--- config.mk ---
export PLATFORM = asap7
export DESIGN_NAME = uart_tx_byte
export DESIGN_NICKNAME = d
export VERILOG_FILES = /design/src/rtl/uart_pkg.sv /design/src/rtl/uart_baud_tick.sv /design/src/rtl/uart_tx_byte.sv
export SDC_FILE = /design/constraint.sdc
export NUM_CORES = 1
export LEC_CHECK = 0
export BUFFER_PORTS_ARGS = -buffer_cell BUFx2_ASAP7_75t_R
export CORE_UTILIZATION = 65
export CORNER = WC
export CTS_BUF_LIST = BUFx4_ASAP7_75t_R
export DETAILED_ROUTE_END_ITERATION = 16
export GPL_ROUTABILITY_DRIVEN = 0
export GPL_TIMING_DRIVEN = 0
export MAX_ROUTING_LAYER = M5
export PLACE_DENSITY_LB_ADDON = 0.3
export SLEW_MARGIN = 5
export SYNTH_ARGS = -nofsm -noshare
export SYNTH_HDL_FRONTEND = slang
export SYNTH_SLANG_ARGS = --single-unit
--- constraint.sdc ---
# times in ps, capacitances in fF
create_clock -name clk -period 780 [get_ports clk]
set_input_delay 39 -clock clk [delete_from_list [all_inputs] [get_ports clk]]
set_output_delay 39 -clock clk [all_outputs]
set_load 0.5 [all_outputs]
--- src/rtl/uart_pkg.sv ---
// rtl/uart_pkg.sv - shared UART state, frame and rate definitions
package uart_pkg;

    typedef enum logic [1:0] {
        IDLE  = 2'd0,
        START = 2'd1,
        DATA  = 2'd2,
        STOP  = 2'd3
    } uart_state_t;

    localparam int DATA_BITS = 8;
    localparam int STOP_BITS = 1;

    localparam int DEFAULT_CLK_FREQ = 50_000_000;
    localparam int DEFAULT_BAUD     = 9600;

    function automatic int clks_per_bit(input int clk_freq, input int baud);
        return clk_freq / baud;
    endfunction

endpackage

--- src/rtl/uart_baud_tick.sv ---
// rtl/uart_baud_tick.sv - per-bit clock-enable divider, held clear while disabled
module uart_baud_tick #(
    parameter int CLKS_PER_BIT = 5208
) (
    input  logic clk,
    input  logic rst,
    input  logic en,
    output logic bit_tick
);

    localparam int CNT_W = (CLKS_PER_BIT > 2) ? $clog2(CLKS_PER_BIT) : 1;
    localparam logic [CNT_W-1:0] LAST = CNT_W'(CLKS_PER_BIT - 1);

    logic [CNT_W-1:0] cnt;

    always_ff @(posedge clk or posedge rst) begin
        if (rst) begin
            cnt <= '0;
        end else if (!en || cnt == LAST) begin
            cnt <= '0;
        end else begin
            cnt <= cnt + 1'b1;
        end
    end

    // Enable rather than a toggled clock: everything stays on clk.
    assign bit_tick = en && (cnt == LAST);

endmodule

--- src/rtl/uart_tx_byte.sv ---
// rtl/uart_tx_byte.sv - 8N1 UART transmitter, one byte per accepted request
module uart_tx_byte
    import uart_pkg::*;
#(
    parameter int CLK_FREQ     = DEFAULT_CLK_FREQ,
    parameter int BAUD         = DEFAULT_BAUD,
    parameter int CLKS_PER_BIT = clks_per_bit(CLK_FREQ, BAUD)
) (
    input  logic       clk,
    input  logic       rst,
    input  logic       tx_start,
    input  logic [7:0] tx_data,
    output logic       tx,
    output logic       tx_busy,
    output logic       tx_done
);

    localparam logic [2:0] LAST_BIT = 3'(DATA_BITS - 1);

    uart_state_t state;
    logic [2:0]  bit_idx;
    logic [7:0]  shift;
    logic        bit_tick;

    uart_baud_tick #(
        .CLKS_PER_BIT (CLKS_PER_BIT)
    ) u_baud_tick (
        .clk      (clk),
        .rst      (rst),
        .en       (state != IDLE),
        .bit_tick (bit_tick)
    );

    always_ff @(posedge clk or posedge rst) begin
        if (rst) begin
            state   <= IDLE;
            tx      <= 1'b1;
            tx_busy <= 1'b0;
            tx_done <= 1'b0;
            bit_idx <= '0;
            shift   <= '0;
        end else begin
            tx_done <= 1'b0;
            case (state)
                IDLE: begin
                    tx      <= 1'b1;
                    tx_busy <= 1'b0;
                    bit_idx <= '0;
                    if (tx_start) begin
                        shift   <= tx_data;
                        state   <= START;
                        tx      <= 1'b0;
                        tx_busy <= 1'b1;
                    end
                end
                START: begin
                    if (bit_tick) begin
                        state   <= DATA;
                        bit_idx <= '0;
                        tx      <= shift[0];
                    end
                end
                DATA: begin
                    if (bit_tick) begin
                        shift <= {1'b0, shift[7:1]};
                        if (bit_idx == LAST_BIT) begin
                            state <= STOP;
                            tx    <= 1'b1;
                        end else begin
                            bit_idx <= bit_idx + 3'd1;
                            tx      <= shift[1];
                        end
                    end
                end
                STOP: begin
                    // Dropping busy with done lets a held tx_start restart after one idle cycle.
                    if (bit_tick) begin
                        state   <= IDLE;
                        tx_done <= 1'b1;
                        tx_busy <= 1'b0;
                    end
                end
                default: begin
                    state   <= IDLE;
                    tx      <= 1'b1;
                    tx_busy <= 1'b0;
                end
            endcase
        end
    end

endmodule

==> summary.md, run 1 <==
| Metric | Value |
|---|---|
| Fraction of layout cells with a size suffix above 1 | 33.5% |
| Port buffer count | 13 |
| Internal power | 65.9 µW |
| Die area | 67.9 µm² |
| Setup WS pre-CTS | 345 ps |
| Final Cell Area | 29.8 µm² |
| Via density | 6.57 |
| Skew-Pair Late Insertion Delay | 77 ps |
| Final setup fails | 0 |
| Combinational power share | 31.4% |
| Ant diodes | 0 |
| # fillers | 166 |
| Worst Tran Pin Value | 98.2 ps |
| Largest net degree at the start of global routing | 16 |
| Total power draw | 95.8 µW |
| Final Cycle Share | 56.7% |
| Setup crit start kind | flip-flop |
| Clock transition at the registers of the reported paths | 27 ps |
| Crit Path Max Fanout | 8 |
| CTS root buffer | BUFx4 |
| Sw Pwr | 29.6 µW |
| Post-DP Area | 29.0 µm² |
| Clock group share of total power | 23.0% |
| Family with the most delay on the worst path | simple AND/OR/NAND/NOR gates |
| Power Dens Cells | 3210 mW/mm² |
| Max-Cap Viols | 0 |
| Placement Rows | 22 |
| CTS max path bufs | 2 |
| Crit-path cells | OR5x1, BUFx6f, OR4x1, XOR2x2, AND2x4 |
| Num CTS Buffers | 5 |
| Leak Pwr | 288 nW |
| Finished Core Util | 80.9% |
| Die H | 8.24 µm |
| Worst EP arrival | 490 ps |
| Synth area leaders | DFFASRHQNx1 (43%), AO211x2 (6.4%), AND3x1 (5.9%) |
| Antenna Nets Post-Route | 0 |
| Final worst setup slack | 338 ps |
| Final Hold Fails | 0 |
| Final min period | 442 ps |
| Final net count | 235 |
| Worst rel slew slack | 69.3% |
| Drt pass-1 iters | 3 |
| Layout area overhead | 17.7% |
| RSZ-0062 raised after global routing | no |
| Setup_tns | 0 ps |
| Part of the Yosys area used for sequential elements | 43.4% |
| Register bit total from synthesis | 29 |
| Reg power frac | 45.6% |
| Main synth FF type | DFFASRHQNx1 |
| Crit Path Category | reg -> reg |
| Slowest-stage cell, CP | DFFASRHQNx1 |
| Post-detailed-placement half-perimeter wirelength | 321 µm |
| Post-synth cell types | 34 |
| Peak VDD IR | 1.06 mV |
| Initial DRC count | 28 |
| Clock Skews | 3.70 ps |
| Grt total ovfl | 0 |
| Worst EP required | 828 ps |
| Synth top area share | 43.4% |
| Leading cell types by count after synthesis | DFFASRHQNx1 (29), INVx1 (22), AND3x1 (17) |
| Switching Fraction | 30.9% |
| Tightest hold margin | 5.15 ps |
| Reg area | 11.0 µm² |
| Core outline area | 36.9 µm² |
| Dpl cells | 259 |
| Post-Layout Cell Count | 268 |
| Residual DRC | 0 |
| Area leader, netlist | DFFASRHQNx1 |
| Slew Limit Fails | 0 |
| I/O pin count | 14 |
| Global-route usage over all layers | 11.3% |
| Starting Density | 68.7% |
| Multi-input gate area in the final layout | 12.3 µm² |
| Syn Inst Count | 173 |
| Total wire length | 429 µm |
| # H-tree levels | 2 |
| Max stage delay on crit path | 128 ps |
| Syn avg cell area | 0.146 µm² |
| TritonCTS clock tree | done |
| Global-route wire length before repair | 736 µm |
| Synth warnings | 1 |
| Routed via count | 1,761 |
| Outcome | finished clean |
| Vias in the first global route | 1,706 |
| Asr flop ratio synth | 100% |
| Worst Hold Class | in -> async |
| WL/cell | 1.60 µm |
| Count leader, synth | DFFASRHQNx1 |
| CP bufs+invs | 1 |
| Post-synthesis cell area | 25.3 µm² |
| Fmax | 2260 MHz |
| Chip Width | 8.24 µm |
| Total clock sinks | 29 |
| Worst setup EP type | flip-flop |
logic make-up (layout without fill, tap and decap cells):
kind of cell              Yosys count  after routing  synth area share, %
and+or+nand+nor                    62             62                 23.9
other                               1             29                0.173
AOI/OAI and AO/OA                  42             42                 22.2
buffers and inverters              35             58                 7.88
xor gates and xnor gates            4              4                 2.53
DFF                                29             29                 43.4
worst min-delay path, cell delays in order:
cell   delay (ps)
BUFx2          23
BUFx2          27
INVx2          41
cell usage in the layout (no fill, tap or decap), types with 4 or more instances in the layout:
cell / n
AND2x2: 6
AND3x1: 17
AND4x1: 5
AO211x2: 7
AO21x1: 9
AO221x1: 4
BUFx2: 26
BUFx4: 6
DFFASRHQNx1: 29
INVx1: 21
NAND2x1: 10
NOR2x1: 4
OA211x2: 4
OA21x2: 8
OAI21x1: 4
OR3x1: 7
TIEHIx1: 29
metal layers:
layer | up-vias | global-route usage [%] | wire length, µm
M1 | 671 | - | -
M2 | 968 | 17.3 | 135
M3 | 103 | 18.8 | 238
M4 | 19 | 3.44 | 43
M5 | 0 | 2.77 | 12
M6 | 0 | - | 0
M7 | - | - | 0
what timing repair did:
action,4_1_cts,5_1_grt
endpoints found under the hold margin,15,0
gates resized for setup,0,0
setup buffers,0,0
hold buffers,2,0
power by group through the flow:
stage	clock network (mW)	logic, mW	registers (mW)
after floorplan	0	0.0256	0.0433
after global placement	0	0.0285	0.0441
after detailed placement	0	0.0297	0.0443
after CTS	0.0222	0.0299	0.0437
after global routing	0.0239	0.0313	0.0442
final	0.0220	0.0300	0.0437
area by class of cell:
class / instances / area share, %
plain buffers: 13 / 3.47
clock buffers: 6 / 2.05
clock inverters: 1 / 0.196
inverters: 22 / 3.27
multi-input cells: 108 / 41.3
flip-flops and latches: 29 / 36.9
well taps: 44 / 4.30
tie cells: 29 / 4.25
repair buffers: 16 / 4.35
flip-flops by register name (all words and copies together), names as in the netlist:
signal           count
u_baud_tick.cnt     13
shift                8
tx                   1
tx_done              1
state                2
bit_idx              3
tx_busy              1
final timing paths:
check,from,end,slack (ps),cells after the start
worst max-delay path,u_baud_tick.cnt[0],u_baud_tick.cnt[11],338,5
worst min-delay path,rst,u_baud_tick.cnt[9],5,3
worst max register to register,u_baud_tick.cnt[0],u_baud_tick.cnt[11],338,5
worst min register to register,shift[7],shift[7],106,2
max in group asynchronous,rst,tx,665,4
min in group clk,tx_data[7],shift[7],20,3
Note: power is estimated with default switching activity, not from simulation.
==> run 2, diff against run 1 <==
--- a/config.mk
+++ b/config.mk
@@ -6,7 +6,7 @@
 export NUM_CORES = 1
 export LEC_CHECK = 0
 export BUFFER_PORTS_ARGS = -buffer_cell BUFx2_ASAP7_75t_R
-export CORE_UTILIZATION = 65
+export CORE_UTILIZATION = 62
 export CORNER = WC
 export CTS_BUF_LIST = BUFx4_ASAP7_75t_R
 export DETAILED_ROUTE_END_ITERATION = 16
==> constraint.sdc (replaced) <==
# times in ps, capacitances in fF
create_clock -name clk -period 450 [get_ports clk]
set_input_delay 22.5 -clock clk [delete_from_list [all_inputs] [get_ports clk]]
set_output_delay 22.5 -clock clk [all_outputs]
set_load 0.5 [all_outputs]
==> run 2 against run 1 <==
Net effect:
- worst hold slack got worse by 3.3 ps
- total power grew 73%
- global-route usage down 0.66 points
- combinational power rose by 72%
- critical endpoint unchanged
- largest power group unchanged
- highest routed layer unchanged
==> summary.md, run 2 (synthesis results as in run 1) <==
| Metric | Value |
|---|---|
| Worst Tran Pin Value | 99.3 ps |
| Largest regs | u_baud_tick.cnt (13), shift (8), bit_idx (3) |
| Max stage delay on crit path | 128 ps |
| I/O pin count | 14 |
| Starting Density | 64.6% |
| Post-detailed-placement half-perimeter wirelength | 311 µm |
| Routed via count | 1,728 |
| RSZ-0062 raised after global routing | no |
| Final min period | 438 ps |
| # fillers | 182 |
| Final Hold Fails | 0 |
| Power Dens Cells | 5520 mW/mm² |
| Setup bufs post-CTS | 0 |
| Slew Limit Fails | 0 |
| Layout area overhead | 18.3% |
| Worst rel slew slack | 69.0% |
| Crit-path cells | OR5x1, BUFx6f, OR4x1, XOR2x2, AND2x4 |
| Hold_sp | tx_data[7] |
| Final net count | 236 |
| Antenna Nets Post-Route | 0 |
| Reg2reg start | u_baud_tick.cnt[0] |
| Outcome | finished clean |
| Worst setup EP type | flip-flop |
| Reg area | 11.0 µm² |
| Top reg by flops | u_baud_tick.cnt |
| Num CTS Buffers | 5 |
| R2r setup slk | 12 ps |
| Final worst setup slack | 11.6 ps |
| CTS max path bufs | 2 |
| Worst Hold Class | in -> reg |
| Crit Path Category | reg -> reg |
| Fraction of layout cells with a size suffix above 1 | 34.1% |
| Residual DRC | 0 |
| Die area | 70.4 µm² |
| Setup crit start kind | flip-flop |
| Initial DRC count | 23 |
| Chip Width | 8.39 µm |
| Commonest non-fill, non-tap cells in the layout | DFFASRHQNx1 (29), TIEHIx1 (29), BUFx2 (27) |
| Drt pass-1 iters | 2 |
| CTS root buffer | BUFx4 |
| Fmax | 2280 MHz |
| Clock transition at the registers of the reported paths | 30 ps |
| M3 wire length | 226 µm |
| Worst hold path endpoint | shift[7] |
| Global-route wire length before repair | 715 µm |
| Setup WS pre-CTS | 16.9 ps |
| Leak Pwr | 288 nW |
| Reg2reg end | u_baud_tick.cnt[11] |
| Ant diodes | 0 |
| Total wire length | 427 µm |
| Vias in the first global route | 1,647 |
| Largest net degree at the start of global routing | 16 |
| Max reg flops | 13 |
| Setup_tns | 0 ps |
| Peak VDD IR | 2.34 mV |
| R2r worst-path depth | 5 |
| Die H | 8.39 µm |
| Final setup fails | 0 |
| Via density | 6.35 |
| Port buffer count | 13 |
| Clock Skews | 5.20 ps |
| Worst EP arrival | 488 ps |
| Slowest-stage cell, CP | DFFASRHQNx1 |
| Multi-input gate area in the final layout | 12.3 µm² |
| Total clock sinks | 29 |
| DRT M2 WL | 155 µm |
| Skew-Pair Late Insertion Delay | 78 ps |
| Grt total ovfl | 0 |
| Final Cycle Share | 97.4% |
| Crit Path Max Fanout | 8 |
| WL/cell | 1.57 µm |
| WL M4 | 32 µm |
| Global-route usage over all layers | 10.7% |
| # H-tree levels | 2 |
| TritonCTS clock tree | done |
| Placement Rows | 23 |
| Max-Cap Viols | 0 |
| Core outline area | 39.2 µm² |
| Worst EP required | 499 ps |
| Hold path cells | 3 |
run 2: per-layer routing:
layer / part of all wire (%) / track usage, % / vias up
M1: - / - / 674
M2: 36 / 17.0 / 951
M3: 53 / 17.3 / 88
M4: 7.5 / 2.64 / 15
M5: 3.3 / 2.96 / 0
M6: 0 / - / 0
M7: 0 / - / -
run 2: area by class of cell:
class	instances	area share, %
tap	46	4.47
inverter	22	3.26
timing repair buffer	17	4.57
clock inverter	3	0.584
clock buffer	5	1.70
multi-input combinational	108	41.1
sequential	29	36.7
tie	29	4.23
buffer	13	3.45
run 2: repair_timing:
action,4_1_cts,5_1_grt
hold buffers,3,0
resized for setup,0,0
endpoints found under the hold margin,15,0
run 2: worst max-delay path: cells and delay by family (launching register included):
| family | cells | cell delay (ps) |
|---|---|---|
| flip-flops | 1 | 128 |
| XOR/XNOR | 1 | 61 |
| AND/OR/NAND/NOR | 3 | 185 |
| buffers and inverters | 1 | 37 |
run 2: stage by stage:
| step | area (µm²) | cells | utilization, % | power [mW] | hold WS (ps) |
|---|---|---|---|---|---|
| after floorplan | 26.6 | 201 | - | 0.119 | 34.1 |
| after global placement | 28.9 | 260 | 73.5 | 0.126 | 61.9 |
| after detailed placement | 29.1 | 261 | 74.1 | 0.128 | 53.4 |
| after CTS | 30.0 | 272 | 76.4 | 0.166 | 1.11 |
| after global routing | 30.0 | 272 | 76.4 | 0.170 | 0.574 |
| final | 30.0 | 272 | 76.4 | 0.165 | 1.82 |
run 2: power by group:
| group | internal, mW | switching (mW) |
|---|---|---|
| sequential | 0.0641 | 0.0112 |
| combinational | 0.0310 | 0.0206 |
| clock | 0.0170 | 0.0214 |
| total | 0.112 | 0.0532 |
run 2: worst max path at each step:
stage	startpoint	end	cells after the start
finish	u_baud_tick.cnt[0]	u_baud_tick.cnt[11]	5
detailed placement	u_baud_tick.cnt[0]	u_baud_tick.cnt[11]	5
floorplan	u_baud_tick.cnt[0]	u_baud_tick.cnt[11]	5
CTS	u_baud_tick.cnt[0]	u_baud_tick.cnt[11]	5
global route	u_baud_tick.cnt[0]	u_baud_tick.cnt[11]	5
global placement	u_baud_tick.cnt[0]	u_baud_tick.cnt[11]	5
==> run 3, diff against run 2 <==
--- a/config.mk
+++ b/config.mk
@@ -6,7 +6,7 @@
 export NUM_CORES = 1
 export LEC_CHECK = 0
 export BUFFER_PORTS_ARGS = -buffer_cell BUFx2_ASAP7_75t_R
-export CORE_UTILIZATION = 62
+export CORE_UTILIZATION = 35
 export CORNER = WC
 export CTS_BUF_LIST = BUFx4_ASAP7_75t_R
 export DETAILED_ROUTE_END_ITERATION = 16
==> run 3 against run 2 <==
Net effect:
- critical path depth unchanged
- setup slack better by 1.3 ps
- global-route usage decreased by 3.9 points
- cell area grew 1.4%
- total power is 0.74% lower
- largest cell class unchanged
==> summary.md, run 3 (synthesis results as in run 1) <==
| Metric | Value |
|---|---|
| Clock Skews | 4.91 ps |
| Worst EP arrival | 485 ps |
| Vias in the first global route | 1,617 |
| TritonCTS clock tree | done |
| Final min period | 437 ps |
| Slew Limit Fails | 0 |
| Largest net degree at the start of global routing | 18 |
| CTS max path bufs | 2 |
| Layout area overhead | 19.9% |
| Final Cycle Share | 97.1% |
| Via density | 6.02 |
| Setup crit start kind | flip-flop |
| Reg2reg start | u_baud_tick.cnt[0] |
| Worst Tran Pin Value | 118 ps |
| Worst setup EP type | flip-flop |
| Family with the most delay on the worst path | simple AND/OR/NAND/NOR gates |
| Setup WS pre-CTS | 19.3 ps |
| Max stage delay on crit path | 129 ps |
| Max-Cap Viols | 0 |
| Total clock sinks | 29 |
| Final setup fails | 0 |
| Starting Density | 35.7% |
| Placement Rows | 31 |
| Outcome | finished clean |
| RSZ-0062 raised after global routing | no |
| Residual DRC | 0 |
| Hold_sp | tx_data[7] |
| Fmax | 2290 MHz |
| Post-detailed-placement half-perimeter wirelength | 319 µm |
| Total wire length | 450 µm |
| Die H | 10.5 µm |
| Drt pass-1 iters | 2 |
| CP bufs+invs | 1 |
| Initial DRC count | 32 |
| Grt total ovfl | 0 |
| Peak VDD IR | 1.44 mV |
| WL/cell | 1.56 µm |
| Power Dens Cells | 5410 mW/mm² |
| Worst hold path endpoint | shift[7] |
| Die area | 110 µm² |
| Hold path cells | 3 |
| Skew-Pair Late Insertion Delay | 77 ps |
| Final worst setup slack | 12.9 ps |
| Largest regs | u_baud_tick.cnt (13), shift (8), bit_idx (3) |
| Final Hold Fails | 0 |
| Routed via count | 1,734 |
| Reg2reg end | u_baud_tick.cnt[11] |
| Fraction of layout cells with a size suffix above 1 | 34.1% |
| Ant diodes | 0 |
| Crit-path cells | OR5x1, BUFx6f, OR4x1, XOR2x2, AND2x4 |
| Global-route wire length before repair | 747 µm |
| Global-route usage over all layers | 6.80% |
| Antenna Nets Post-Route | 0 |
| Commonest non-fill, non-tap cells in the layout | DFFASRHQNx1 (29), TIEHIx1 (29), BUFx2 (27) |
| Clock transition at the registers of the reported paths | 30 ps |
| Dpl cells | 277 |
| Tightest hold margin | 2.12 ps |
| Finished Core Util | 42.8% |
| R2r setup slk | 13 ps |
| Num CTS Buffers | 5 |
| Top reg by flops | u_baud_tick.cnt |
| Slowest-stage cell, CP | DFFASRHQNx1 |
| Port buffer count | 13 |
| Leak Pwr | 287 nW |
| I/O pin count | 14 |
| Worst EP required | 498 ps |
| R2r worst-path depth | 5 |
| Core outline area | 71.0 µm² |
| Chip Width | 10.5 µm |
| Post-Layout Cell Count | 288 |
| # H-tree levels | 2 |
| Worst rel slew slack | 63.1% |
| Final net count | 236 |
| Max reg flops | 13 |
| Crit Path Max Fanout | 8 |
| CTS root buffer | BUFx4 |
| Crit Path Category | reg -> reg |
| Worst Hold Class | in -> reg |
| Setup_tns | 0 ps |
## run 3: changes by cell type in the layout (fill, tap and decap cells not counted)
| cell | previous run | this run |
|---|---|---|
| BUFx6f | 1 | 2 |
| BUFx10 | 1 | 0 |
## run 3: worst max-delay path by stage
stage	endpoint	cells past startpoint	from	slack (ps)
2_1_floorplan	u_baud_tick.cnt[11]	5	u_baud_tick.cnt[0]	31
3_3_place_gp	u_baud_tick.cnt[11]	5	u_baud_tick.cnt[0]	18
3_5_place_dp	u_baud_tick.cnt[11]	5	u_baud_tick.cnt[0]	19
4_1_cts	u_baud_tick.cnt[11]	5	u_baud_tick.cnt[0]	14
5_1_grt	u_baud_tick.cnt[10]	5	u_baud_tick.cnt[0]	0.03
6_report	u_baud_tick.cnt[11]	5	u_baud_tick.cnt[0]	13
## run 3: what timing repair did
item / 4_1_cts / 5_1_grt
setup buffers: 0 / 0
gates resized for setup: 0 / 0
endpoints found under the hold margin: 17 / 0
hold buffers: 3 / 0
## run 3: final cells by class
type | count | area (µm²)
Sequential cell | 29 | 11.0
Tie cell | 29 | 1.27
Tap cell | 62 | 1.81
Fill cell | 375 | 40.6
Inverter | 22 | 0.977
Clock buffer | 5 | 0.510
Clock inverter | 3 | 0.175
Timing Repair Buffer | 17 | 1.31
Buffer | 13 | 1.04
Multi-Input combinational cell | 108 | 12.3
## run 3: per-layer routing
metal,global-route usage (%),routed length (µm),vias to the layer above
M7,-,0,-
M6,-,0,0
M5,1.22,10,0
M4,1.76,24,12
M3,10.7,231,60
M2,11.6,184,988
M1,-,-,674
## run 3: power breakdown
| group | switching [mW] | internal (mW) | total, mW |
|---|---|---|---|
| clock | 0.0208 | 0.0170 | 0.0378 |
| sequential | 0.0112 | 0.0641 | 0.0754 |
| combinational | 0.0201 | 0.0308 | 0.0511 |
| total | 0.0521 | 0.112 | 0.164 |
## run 3: worst min-delay path, cell delays in order
cell and delay [ps]:
BUFx2 23, BUFx2 26, AO22x1 32
## run 3: per-stage QoR
step / cell area, µm² / power, mW
after global routing: 30.4 / 0.171
final: 30.4 / 0.164
after CTS: 30.4 / 0.166
after floorplan: 26.6 / 0.119
after detailed placement: 29.5 / 0.128
after global placement: 29.3 / 0.126
